$ cat src/rtl/cabac_bin_encoder.sv
// CABAC arithmetic bin encoder: codes regular and bypass bins into a serial
// bitstream, one renormalisation step or one output bit per clock.
module cabac_bin_encoder #(
    parameter int OUTS_W = 16
) (
    input  logic       clk,
    input  logic       reset,
    input  logic       bin_valid,
    output logic       bin_ready,
    input  logic       bin_in,
    input  logic       bypass,
    input  logic [7:0] pState_in,
    input  logic       flush,
    output logic       bit_out,
    output logic       bit_valid,
    output logic       done,
    output logic       overflow_err,
    output logic [8:0] m_range_out,
    output logic [9:0] m_low_out
);
    typedef enum logic [1:0] {IDLE, RENORM, EMIT, FLUSH_TAIL} state_t;

    localparam logic [OUTS_W-1:0] OUTS_MAX = '1;
    localparam logic [OUTS_W-1:0] OUTS_ONE = OUTS_W'(1);

    state_t            state, state_nxt, ret_state, ret_nxt, after_put;
    logic [8:0]        range_q, range_nxt, lps, rmps;
    logic [9:0]        low_q, low_nxt, ren_l;
    logic [10:0]       low_sum, byp_t;
    logic [OUTS_W-1:0] outs_q, outs_nxt;
    logic              first_bit, first_nxt;
    logic              flushing, flushing_nxt;
    logic              flush_pend, flush_pend_nxt;
    logic [1:0]        tail_phase, tail_nxt;
    logic              emit_val, emit_val_nxt;
    logic              ovf_nxt, bv_nxt, bo_nxt, last_nxt, last_q;
    logic              put_req, put_b, inc_req;
    logic              unused_pstate_lsb;

    // LPS sub-range from the probability index (MPS-folded) and range[8:5]
    function automatic logic [8:0] lps_range(input logic [5:0] ps_hi, input logic [3:0] r_hi);
        logic [4:0] q5;
        logic [8:0] prod;
        q5   = ps_hi[5] ? ~ps_hi[4:0] : ps_hi[4:0];
        prod = {4'b0, q5} * {5'b0, r_hi};
        return (prod >> 1) + 9'd4;
    endfunction

    assign unused_pstate_lsb = ^pState_in[1:0];
    assign bin_ready   = (state == IDLE) && !flush_pend;
    assign m_range_out = range_q;
    assign m_low_out   = low_q;

    // Next-state, coder arithmetic and bit emission decisions
    always_comb begin
        state_nxt      = state;
        ret_nxt        = ret_state;
        range_nxt      = range_q;
        low_nxt        = low_q;
        outs_nxt       = outs_q;
        first_nxt      = first_bit;
        flushing_nxt   = flushing;
        flush_pend_nxt = flush_pend;
        tail_nxt       = tail_phase;
        emit_val_nxt   = emit_val;
        ovf_nxt        = overflow_err;
        bv_nxt         = 1'b0;
        bo_nxt         = 1'b0;
        last_nxt       = 1'b0;
        put_req        = 1'b0;
        put_b          = 1'b0;
        inc_req        = 1'b0;
        after_put      = IDLE;
        lps            = '0;
        rmps           = '0;
        low_sum        = '0;
        byp_t          = '0;
        ren_l          = '0;
        case (state)
            IDLE: begin
                if (flush_pend || (!bin_valid && flush)) begin
                    low_sum        = {1'b0, low_q} + {2'b0, range_q} - 11'd2;
                    low_nxt        = low_sum[9:0];
                    range_nxt      = 9'd2;
                    flushing_nxt   = 1'b1;
                    flush_pend_nxt = 1'b0;
                    state_nxt      = RENORM;
                end else if (bin_valid) begin
                    // a flush arriving with a bin waits until the bin is fully coded
                    flush_pend_nxt = flush;
                    if (bypass) begin
                        byp_t     = {low_q, 1'b0} + (bin_in ? {2'b0, range_q} : 11'd0);
                        after_put = IDLE;
                        if (byp_t >= 11'd1024) begin
                            put_req = 1'b1;
                            put_b   = 1'b1;
                            low_nxt = byp_t[9:0];
                        end else if (byp_t < 11'd512) begin
                            put_req = 1'b1;
                            low_nxt = byp_t[9:0];
                        end else begin
                            inc_req = 1'b1;
                            low_nxt = byp_t[9:0] - 10'd512;
                        end
                    end else begin
                        lps  = lps_range(pState_in[7:2], range_q[8:5]);
                        rmps = range_q - lps;
                        if (bin_in != pState_in[7]) begin
                            low_sum   = {1'b0, low_q} + {2'b0, rmps};
                            low_nxt   = low_sum[9:0];
                            range_nxt = lps;
                        end else begin
                            range_nxt = rmps;
                        end
                        if (!range_nxt[8]) state_nxt = RENORM;
                    end
                end
            end
            RENORM: begin
                if (low_q < 10'd256) begin
                    put_req = 1'b1;
                    ren_l   = low_q;
                end else if (low_q >= 10'd512) begin
                    put_req = 1'b1;
                    put_b   = 1'b1;
                    ren_l   = low_q - 10'd512;
                end else begin
                    inc_req = 1'b1;
                    ren_l   = low_q - 10'd256;
                end
                range_nxt = {range_q[7:0], 1'b0};
                low_nxt   = {ren_l[8:0], 1'b0};
                if (!range_nxt[8])  state_nxt = RENORM;
                else if (flushing)  state_nxt = FLUSH_TAIL;
                else                state_nxt = IDLE;
                after_put = state_nxt;
            end
            EMIT: begin
                bv_nxt   = 1'b1;
                bo_nxt   = emit_val;
                outs_nxt = outs_q - OUTS_ONE;
                if (outs_q == OUTS_ONE) state_nxt = ret_state;
            end
            FLUSH_TAIL: begin
                case (tail_phase)
                    2'd0: begin
                        put_req   = 1'b1;
                        put_b     = low_q[9];
                        after_put = FLUSH_TAIL;
                        tail_nxt  = 2'd1;
                    end
                    2'd1: begin
                        bv_nxt   = 1'b1;
                        bo_nxt   = low_q[8];
                        tail_nxt = 2'd2;
                    end
                    default: begin
                        bv_nxt       = 1'b1;
                        bo_nxt       = 1'b1;
                        last_nxt     = 1'b1;
                        state_nxt    = IDLE;
                        range_nxt    = 9'd510;
                        low_nxt      = '0;
                        first_nxt    = 1'b1;
                        flushing_nxt = 1'b0;
                        tail_nxt     = 2'd0;
                    end
                endcase
            end
            default: state_nxt = IDLE;
        endcase

        // outstanding-bit counter saturates rather than wrapping
        if (inc_req) begin
            if (outs_q == OUTS_MAX) ovf_nxt  = 1'b1;
            else                    outs_nxt = outs_q + OUTS_ONE;
        end
        // PUT: first bit of a stream is swallowed; pending outstanding bits drain in EMIT
        if (put_req) begin
            if (first_bit) begin
                first_nxt = 1'b0;
            end else begin
                bv_nxt = 1'b1;
                bo_nxt = put_b;
            end
            if (outs_q != '0) begin
                emit_val_nxt = ~put_b;
                ret_nxt      = after_put;
                state_nxt    = EMIT;
            end
        end
    end

    // State and output registers; reset wins in every state
    always_ff @(posedge clk) begin
        if (reset) begin
            state        <= IDLE;
            ret_state    <= IDLE;
            range_q      <= 9'd510;
            low_q        <= '0;
            outs_q       <= '0;
            first_bit    <= 1'b1;
            flushing     <= 1'b0;
            flush_pend   <= 1'b0;
            tail_phase   <= 2'd0;
            emit_val     <= 1'b0;
            overflow_err <= 1'b0;
            bit_valid    <= 1'b0;
            bit_out      <= 1'b0;
            last_q       <= 1'b0;
            done         <= 1'b0;
        end else begin
            state        <= state_nxt;
            ret_state    <= ret_nxt;
            range_q      <= range_nxt;
            low_q        <= low_nxt;
            outs_q       <= outs_nxt;
            first_bit    <= first_nxt;
            flushing     <= flushing_nxt;
            flush_pend   <= flush_pend_nxt;
            tail_phase   <= tail_nxt;
            emit_val     <= emit_val_nxt;
            overflow_err <= ovf_nxt;
            bit_valid    <= bv_nxt;
            bit_out      <= bo_nxt;
            last_q       <= last_nxt;
            done         <= last_q;
        end
    end
endmodule

$ cat config.mk
export PLATFORM = ihp-sg13g2
export DESIGN_NAME = cabac_bin_encoder
export DESIGN_NICKNAME = d
export VERILOG_FILES = /design/src/rtl/cabac_bin_encoder.sv
export SDC_FILE = /design/constraint.sdc
export NUM_CORES = 1
export LEC_CHECK = 0
export BUFFER_PORTS_ARGS = -buffer_cell sg13g2_buf_2
export CAP_MARGIN = 20
export CORE_ASPECT_RATIO = 0.9
export CORE_UTILIZATION = 40
export DETAILED_ROUTE_END_ITERATION = 16
export PLACE_DENSITY = 0.55
export SETUP_SLACK_MARGIN = 0.1
export SLEW_MARGIN = 20
export SYNTH_ARGS = -nofsm -noshare
export SYNTH_HDL_FRONTEND = slang
export SYNTH_SLANG_ARGS = --single-unit
export TNS_END_PERCENT = 1
$ cat constraint.sdc
create_clock -name clk -period 4.04 [get_ports clk]
set_input_delay 0 -clock clk [delete_from_list [all_inputs] [get_ports clk]]
set_output_delay 0 -clock clk [all_outputs]
set_load 0.05 [all_outputs]
==> results.md, run 1 <==
* CTS tree: built
* Cell Area, Synth at ~11000 µm²
* Metal2 wire length at around 11000 µm
* Critical Path Start Type: flip-flop
* Metal3 Track Usage GR at between 10% and 20%
* Crit Path Class: flip-flop to flip-flop
* Max stage delay on crit path at 0.35 ns
* Area Overhead vs Synth at 4.49%
* Hold Path Class: input pin to flip-flop
* Worst Max-Slew Pin Slew at between 0.5 and 0.6 ns
* Top-count cell post-synth: o21ai_1
* Fin Clk Skew at roughly 0.0077 ns
* Tapcells at 0
* Max-fanout violation count at 0
* Final setup fails at 0
* Outcome: completed
* HPWL reported at the end of detailed placement at 18800 µm
* DRT iter0 DRCs at 335
* Footprint of the multi-input gates at ~7600 µm²
* Fmax achieved at slightly below 0.3 GHz
* GRT Metal4 Usage at 0%
* Max-cap check violation count at 0
* Worst hold start: flush
* Total GRT Usage at ~7.8%
* Commonest register cell after synthesis: dfrbpq_1
* Core ar. at 27200 µm²
* Metal3 WL at 11800 µm
* Slew margin rel. at 77.5%
* Vias after detailed routing at just over 6000
* Fillers at between 1500 and 2000
* Grt ovf at 0
* CTS Root Buffer Type: buf_8
* Synth warnings at 1
* Fin. Hold Viols at 0
* Crit-path cells: buf_1 > and2_1 > a22oi_1 > and3_1 > mux2_1 > o21ai_1 > o21ai_1 > a21o_1 > a21oi_1 > o21ai_1 > a221oi_1 > xnor2_1 > mux2_2 > nor4_1 > nor4_2 > or2_2 > a221oi_1 > o21ai_1
* Critical path origin: m_range_out[7]
* Initial antenna violation count at 0
* Crit. End Element: flip-flop
* Gr busiest metal: Metal2
* GRT Metal2 Usage at 17.4%
* Worst EP arrival at between 3 and 4 ns
* Global-route wire length before repair at 37600 µm
* Longest Clk Path Bufs at 2
* Sequential Area at 2450 µm²
* Mean number of vias per cell at between 6 and 7
* Reg2Reg Setup Slack at slightly below 0.6 ns
* Final worst-path cycle share at between 80% and 90%
* H-tree level count at 3
* CP most frequent cell: o21ai_1
* Synth top cells by count: o21ai_1, nand2_1, xnor2_1
* Avg Inst Size Synth at 12.4 µm²
* Largest net degree at the start of global routing at 9
* Die Wd at between 200 and 250 µm
* Synth unique cells at approximately 40
* Top-area cell type share of the netlist area at a little over a fifth
* CTS buffer count at 9
* Clk sinks at 50
* Final ANT Viol Nets at 0
* Vias in the first global route at around 6200
* DRT Wirelength at ~23000 µm
* Critical R2R Launch: m_range_out[7]
* DIE HEIGHT at between 150 and 200 µm
* Tmin final at 3.45 ns
* Placer Congestion at between 0.4 and 0.5
* Fraction of layout cells with a size suffix above 1 at 6.58%
* Remaining DRCs at 0
* Post-DR wirelength/cell at approximately 24 µm
* Crit path max fanout at 8
* Critical Path RT at slightly above 4 ns
* Hold Slack at between 0.04 and 0.05 ns
* Worst-path clk slew at around 0.040 ns
* RSZ-0062 raised after global routing: false
* Slowest CP cell: o21ai_1
* Final slew viol count at 0
* IO buf count at 35
* Post-synthesis sequential area ratio at a little over a fifth
* Leading area contributor after synthesis: dfrbpq_1
* Mapped Cells at between 900 and 1000
* Register bit total from synthesis at 50
* Total Die Area at between 40000 and 50000 µm²
* Clock latency on the worst-skew pair at roughly 0.18 ns
* Fin nets at between 900 and 1000
* N_diodes at 0
* # Post-CTS Setup Buffers at 0
* Initial Utilization at between 40% and 50%
* DR pass1 iterations at 4
* Metal4 wire length at 605 µm
* Ports at 38
* Synth top area cells: dfrbpq_1, xnor2_1, o21ai_1, nand2_1, a21oi_1
* Post-Route Setup TNS at 0 ns
* Rows at 41
## cell type report
cell class / count / area share, %
Clock inverter: 6 / 0.280
Sequential cell: 50 / 21.0
Inverter: 31 / 1.59
Timing Repair Buffer: 99 / 6.78
Tie cell: 50 / 3.11
Multi-Input combinational cell: 728 / 65.4
Clock buffer: 9 / 1.82
## stage by stage
step	instance area (µm²)	util (%)	instances	setup WS, ns
final	11700	42.8	973	0.586
after global routing	11700	42.8	973	0.283
after CTS	11700	42.8	973	0.568
after detailed placement	11400	41.9	957	0.592
after global placement	11400	41.9	957	0.626
after floorplan	11500	-	950	0.998
## sequential cells by signal, indices dropped and copies added (netlist names), 2 cells and up
signal / cells
m_low_out: 10
tail_phase: 2
outs_q: 16
ret_state: 2
m_range_out: 9
state: 2
## timing repair
action                                 4_1_cts  5_1_grt
hold buffers                                 1        0
endpoints found under the hold margin        1        0
gates resized for setup                      0        0
## cells in the final DEF (no fill, tap or decap), drive strengths merged
cell / Yosys / final
o21ai: 99 / 99
mux2: 23 / 23
nand3b: 9 / 9
nor3: 43 / 43
tiehi: 1 / 50
dfrbpq: 50 / 50
dlygate4sd3: 0 / 1
and4: 3 / 3
a21oi: 65 / 65
a21o: 25 / 25
and2: 26 / 26
nor2: 61 / 61
and3: 8 / 8
inv: 31 / 37
nor4: 10 / 10
nand2b: 22 / 22
xor2: 29 / 29
mux4: 1 / 1
nand4: 10 / 10
nand3: 28 / 28
or3: 3 / 3
or2: 18 / 18
a22oi: 26 / 26
a221oi: 27 / 27
buf: 91 / 107
xnor2: 78 / 78
nand2: 88 / 88
nor2b: 26 / 26
## path summary, 6_finish.rpt
kind / cells after the start / to
setup reg to reg: 18 / m_low_out[9]
hold / removal: 3 / flush_pend
setup / recovery: 18 / m_low_out[9]
hold reg to reg: 1 / done
## cells by family after synthesis
| logic type | count (synthesis) | synth area share, % |
|---|---|---|
| compound gates | 242 | 22.4 |
| other cells | 1 | 0.0650 |
| simple gates | 355 | 28.0 |
| flops | 50 | 21.9 |
| buf+inv | 122 | 9.64 |
| mux | 24 | 4.13 |
| xor+xnor | 107 | 13.9 |
## critical path, delay by kind of cell (launching register included)
family          cells  cell delay, ns
buf+inv             1            0.17
compound gates      9            1.54
simple gates        5            0.78
xor+xnor            1            0.21
flops               1            0.26
mux                 2            0.38
## routing by layer
metal   up-vias  share of wire [%]
Metal4        0                2.6
Metal1     3227                  -
Metal3       77                 51
Metal2     2741                 47
Metal5        -                  0
Power of run 1 is left out: the tool's default activity adds up to more than one toggle a clock period on the data nets, which glitch-free logic cannot reach.
==> run 2: changes to the inputs <==
--- a/config.mk
+++ b/config.mk
@@ -10,6 +10,7 @@
 export CORE_ASPECT_RATIO = 0.9
 export CORE_UTILIZATION = 40
 export DETAILED_ROUTE_END_ITERATION = 16
+export HOLD_SLACK_MARGIN = 0.15
 export PLACE_DENSITY = 0.55
 export SETUP_SLACK_MARGIN = 0.1
 export SLEW_MARGIN = 20
==> run 2 against run 1 <==
Compared with the run above: utilization is 0.18 points higher; flip-flop and latch count is the same; final cell count rose by 0.31%; die area did not move; sequential share of layout area down 0.088 points; via count is 0.89% higher; cell area grew 0.42%; worst setup slack gained 0.0068 ns; non-clock buffer count rose by 3; clock skew about the same; fmax grew 0.20%; critical path type unchanged; largest cell class unchanged; highest routed layer is now Metal5.
==> results.md, run 2 (same netlist as run 1, synthesis figures left out) <==
* Post-DR wirelength/cell at 24.1 µm (was 24.0 µm)
* Final Cell Area at 11700 µm² (about the same)
* Reg with most FFs: outs_q (unchanged)
* Critical Path RT at 4.11 ns (about the same)
* Initial Utilization at 41.0% (unchanged)
* Max-fanout violation count at 0 (unchanged)
* DRT Wirelength at 23500 µm (was 23400 µm)
* Area Overhead vs Synth at 4.92% (was 4.49%)
* Tapcells at 0 (unchanged)
* Crit. End Element: flip-flop (unchanged)
* Critical Path Start Type: flip-flop (unchanged)
* RSZ-0062 raised after global routing: false (unchanged)
* Crit Path Class: flip-flop to flip-flop (unchanged)
* Final ANT Viol Nets at 0 (unchanged)
* Fin nets at 986 (was 983)
* H-tree level count at 3 (unchanged)
* Initial antenna violation count at 0 (unchanged)
* Most frequent cells in the layout: o21ai_1, nand2_1, xnor2_1 (unchanged)
* Die Wd at 211 µm (unchanged)
* DIE HEIGHT at 193 µm (unchanged)
* Worst-path clk slew at 0.04 ns (about the same)
* Gr busiest metal: Metal2 (unchanged)
* Total Die Area at 40800 µm² (unchanged)
* Longest Clk Path Bufs at 2 (unchanged)
* Ports at 38 (unchanged)
* DR pass1 iterations at 6 (was 4)
* Metal3 Track Usage GR at 14.2% (about the same)
* Rows at 41 (unchanged)
* Largest net degree at the start of global routing at 9 (unchanged)
* Placer Congestion at 0.472 (unchanged)
* Max-cap check violation count at 0 (unchanged)
* Crit path max fanout at 8 (unchanged)
* Mean number of vias per cell at 6.25 (was 6.21)
* Outcome: completed (unchanged)
* IO buf count at 35 (unchanged)
* Slew margin rel. at 77.4% (was 77.5%)
* Fin. Hold Viols at 0 (unchanged)
* CTS Root Buffer Type: buf_8 (unchanged)
* Worst Max-Slew Pin Slew at 0.567 ns (was 0.564 ns)
* Final slew viol count at 0 (unchanged)
* Fmax achieved at 0.290 GHz (about the same)
* Hold Path Class: flip-flop to flip-flop (was input pin to flip-flop)
* Final setup fails at 0 (unchanged)
* Total GRT Usage at 7.83% (was 7.82%)
* Vias in the first global route at 6215 (was 6208)
* CTS tree: built (unchanged)
* Core ar. at 27200 µm² (unchanged)
* DRT iter0 DRCs at 336 (was 335)
* Worst EP arrival at 3.51 ns (was 3.52 ns)
* Grt ovf at 0 (unchanged)
* Remaining DRCs at 0 (unchanged)
* HPWL reported at the end of detailed placement at 18800 µm (unchanged)
* Post-Layout Cell Count at 976 (was 973)
* Final worst-path cycle share at 85.3% (was 85.5%)
* Post-Route Setup TNS at 0 ns (unchanged)
* CTS buffer count at 9 (unchanged)
* Cells after DPL at 957 (unchanged)
* # Post-CTS Setup Buffers at 0 (unchanged)
* Largest register FFs at 16 (unchanged)
* Tmin final at 3.45 ns (about the same)
* Clock latency on the worst-skew pair at 0.18 ns (about the same)
* GRT Metal2 Usage at 17.5% (was 17.4%)
* Clk sinks at 50 (unchanged)
* Fin Clk Skew at 0.00772 ns (was 0.00770 ns)
* Commonest non-fill, non-tap cell in the layout: o21ai_1 (unchanged)
* Fraction of layout cells with a size suffix above 1 at 6.56% (was 6.58%)
* Hold Slack at 0.262 ns (was 0.0421 ns)
* Dpl cell area at 11400 µm² (unchanged)
* GRT Metal4 Usage at 0% (unchanged)
* Global-route wire length before repair at 37700 µm (was 37600 µm)
* Vias after detailed routing at 6099 (was 6045)
* N_diodes at 0 (unchanged)
-- run 2: critical path, stage by stage (launching register included) --
cell      delay, ns
dfrbpq_1       0.26
buf_1          0.17
and2_1         0.17
a22oi_1        0.20
and3_1         0.14
mux2_1         0.15
o21ai_1        0.35
o21ai_1        0.16
a21o_1         0.15
a21oi_1        0.13
o21ai_1        0.11
a221oi_1       0.23
xnor2_1        0.21
mux2_2         0.24
nor4_1         0.20
nor4_2         0.11
or2_2          0.16
a221oi_1       0.15
o21ai_1        0.06
-- run 2: per-layer routing --
metal,vias up,routed length [µm]
Metal3,114,11800
Metal4,11,591
Metal5,-,81
Metal2,2742,11000
Metal1,3232,-
-- run 2: what timing repair did --
| action | in CTS | in global routing |
|---|---|---|
| endpoints found under the hold margin | 4 | 0 |
| resized for setup | 0 | 0 |
| hold buffers | 4 | 0 |
-- run 2: worst paths after layout --
kind                  startpoint           end  slack (ns)  cells past startpoint
setup reg to reg  m_range_out[7]  m_low_out[9]        0.59                     18
hold / removal            last_q          done        0.26                      1
hold reg to reg           last_q          done        0.26                      1
setup / recovery  m_range_out[7]  m_low_out[9]        0.59                     18
-- run 2: stage by stage --
step	worst slack (ns)	utilization [%]
6_report	0.593	43.0
2_1_floorplan	0.998	-
5_1_grt	0.283	43.0
4_1_cts	0.568	43.0
3_5_place_dp	0.592	41.9
3_3_place_gp	0.626	41.9
-- run 2: cell type report --
| type | count | area (µm²) |
|---|---|---|
| fillers | 1803 | 15500 |
| multi-input cells | 728 | 7630 |
| flip-flops and latches | 50 | 2450 |
| repair buffers | 102 | 840 |
| tie cells | 50 | 363 |
| clock buffers | 9 | 212 |
| inverters | 31 | 185 |
| clock inverters | 6 | 32.7 |
Power of run 2 is left out for the same reason.
==> run 3: changes to the inputs <==
--- a/config.mk
+++ b/config.mk
@@ -7,7 +7,7 @@
 export LEC_CHECK = 0
 export BUFFER_PORTS_ARGS = -buffer_cell sg13g2_buf_2
 export CAP_MARGIN = 20
-export CORE_ASPECT_RATIO = 0.9
+export CORE_ASPECT_RATIO = 0.75
 export CORE_UTILIZATION = 40
 export DETAILED_ROUTE_END_ITERATION = 16
 export HOLD_SLACK_MARGIN = 0.15
==> run 3 against run 2 <==
Compared with the run above: flip-flop and latch count unchanged; register-to-register slack got worse by 0.10 ns; clock-buffer cell count unchanged; critical endpoint unchanged; first-iteration DRC count decreased by 30%; wire length increased by 3.0%; final cell count increased by 0.10%; clock skew decreased by 0.00063 ns; non-clock buffer count increased by 1.
==> results.md, run 3 (same netlist as run 1, synthesis figures left out) <==
* Core ar. at 26900 µm² (was 27200 µm²)
* HPWL reported at the end of detailed placement at 19600 µm (was 18800 µm)
* Critical Path RT at 4.10 ns (was 4.11 ns)
* Worst EP arrival at 3.61 ns (was 3.51 ns)
* Tapcells at 0 (unchanged)
* Final slew viol count at 0 (unchanged)
* CTS Root Buffer Type: buf_8 (unchanged)
* Remaining DRCs at 0 (unchanged)
* Post-DR wirelength/cell at 24.8 µm (was 24.1 µm)
* DR pass1 iterations at 4 (was 6)
* Commonest non-fill, non-tap cell in the layout: o21ai_1 (unchanged)
* Hold Slack at 0.260 ns (was 0.262 ns)
* Final setup fails at 0 (unchanged)
* Mean number of vias per cell at 6.23 (was 6.25)
* Post-Route Setup TNS at 0 ns (unchanged)
* Crit. End Element: flip-flop (unchanged)
* Final worst-path cycle share at 87.8% (was 85.3%)
* Final ANT Viol Nets at 0 (unchanged)
* Largest net degree at the start of global routing at 9 (unchanged)
* Sequential Area at 2450 µm² (unchanged)
* Reg2Reg Setup Slack at 0.49 ns (was 0.59 ns)
* Largest register FFs at 16 (unchanged)
* Total Die Area at 41000 µm² (was 40800 µm²)
* Area Overhead vs Synth at 4.91% (was 4.92%)
* Fin nets at 987 (was 986)
* Placer Congestion at 0.462 (was 0.472)
* Vias in the first global route at 6214 (was 6215)
* Fmax achieved at 0.282 GHz (was 0.290 GHz)
* Longest Clk Path Bufs at 2 (unchanged)
* Tmin final at 3.55 ns (was 3.45 ns)
* Crit path max fanout at 7 (was 8)
* Fillers at 1713 (was 1803)
* Initial antenna violation count at 0 (unchanged)
* Total GRT Usage at 7.93% (was 7.83%)
* DRT Wirelength at 24200 µm (was 23500 µm)
* Slew margin rel. at 78.9% (was 77.4%)
* Ports at 38 (unchanged)
* Worst-path clk slew at 0.04 ns (about the same)
* Vias after detailed routing at 6083 (was 6099)
* Max-fanout violation count at 0 (unchanged)
* Fraction of layout cells with a size suffix above 1 at 6.55% (was 6.56%)
* RSZ-0062 raised after global routing: false (unchanged)
* Fin Clk Skew at 0.00709 ns (was 0.00772 ns)
* Footprint of the multi-input gates at 7630 µm² (unchanged)
* Hold Path Class: flip-flop to flip-flop (unchanged)
* Grt ovf at 0 (unchanged)
* Crit Path Class: flip-flop to flip-flop (unchanged)
* Most frequent cells in the layout: o21ai_1, nand2_1, xnor2_1 (unchanged)
* Rows at 37 (was 41)
* Clk sinks at 50 (unchanged)
* Initial Utilization at 41.5% (was 41.0%)
* Post-CTS sizing at 0 (unchanged)
* N_diodes at 0 (unchanged)
* Max-cap check violation count at 0 (unchanged)
* DIE HEIGHT at 180 µm (was 193 µm)
* Die Wd at 228 µm (was 211 µm)
* Fin. Hold Viols at 0 (unchanged)
* Reg with most FFs: outs_q (unchanged)
* Clock latency on the worst-skew pair at 0.18 ns (about the same)
* IO buf count at 35 (unchanged)
* DRT iter0 DRCs at 236 (was 336)
* CTS buffer count at 9 (unchanged)
* Critical Path Start Type: flip-flop (unchanged)
* CTS tree: built (unchanged)
* Worst Max-Slew Pin Slew at 0.528 ns (was 0.567 ns)
* H-tree level count at 3 (unchanged)
* Global-route wire length before repair at 38200 µm (was 37700 µm)
* Outcome: completed (unchanged)
run 3: changes by cell type in the layout (fill, tap and decap cells not counted), sizes merged:
| cell | delta |
|---|---|
| buf | +2 |
| dlygate4sd3 | -1 |
run 3: what timing repair did:
action                                 in CTS  in global routing
endpoints found under the hold margin      12                  0
setup buffers                               0                  0
hold buffers                                3                  0
run 3: layout make-up:
| type | count | share of cell area, % |
|---|---|---|
| clock inverter | 6 | 0.279 |
| sequential | 50 | 20.9 |
| timing repair buffer | 103 | 7.16 |
| multi-input combinational | 728 | 65.2 |
| clock buffer | 9 | 1.81 |
| tie | 50 | 3.10 |
| inverter | 31 | 1.58 |
run 3: path summary, 6_finish.rpt:
check / depth (start not counted) / to / startpoint
worst max register to register: 17 / m_low_out[9] / m_range_out[7]
worst max-delay path: 17 / m_low_out[9] / m_range_out[7]
worst min-delay path: 1 / done / last_q
worst min register to register: 1 / done / last_q
run 3: metal layers:
layer   part of all wire, %  routed length, µm  GRT usage, %  up-vias
Metal4                  1.6                391        0.0109        2
Metal1                    -                  -             -     3238
Metal2                   43              10500          15.7     2775
Metal3                   55              13200          15.7       68
Metal5                 0.35                 84        0.0939        -
run 3: through the flow:
step           setup slack (ns)  cells  cell area [µm²]  utilization (%)
2_1_floorplan             0.998    950            11500                -
3_3_place_gp              0.551    959            11400             42.4
3_5_place_dp              0.577    959            11400             42.4
4_1_cts                   0.543    977            11700             43.5
5_1_grt                   0.232    977            11700             43.5
6_report                  0.491    977            11700             43.5
run 3: worst max-delay path, stage by stage (launching register included):
cell and delay, ns:
dfrbpq_1 0.24, buf_1 0.16, nor2b_1 0.12, a221oi_1 0.35, nand4_1 0.30, a21oi_1 0.23
o21ai_1 0.15, a21o_1 0.15, a21oi_1 0.13, o21ai_1 0.11, a221oi_1 0.30, xnor2_1 0.26
mux2_2 0.25, nor4_1 0.20, nor4_2 0.11, or2_2 0.16, a221oi_1 0.15, o21ai_1 0.06
Power of run 3 is left out for the same reason.
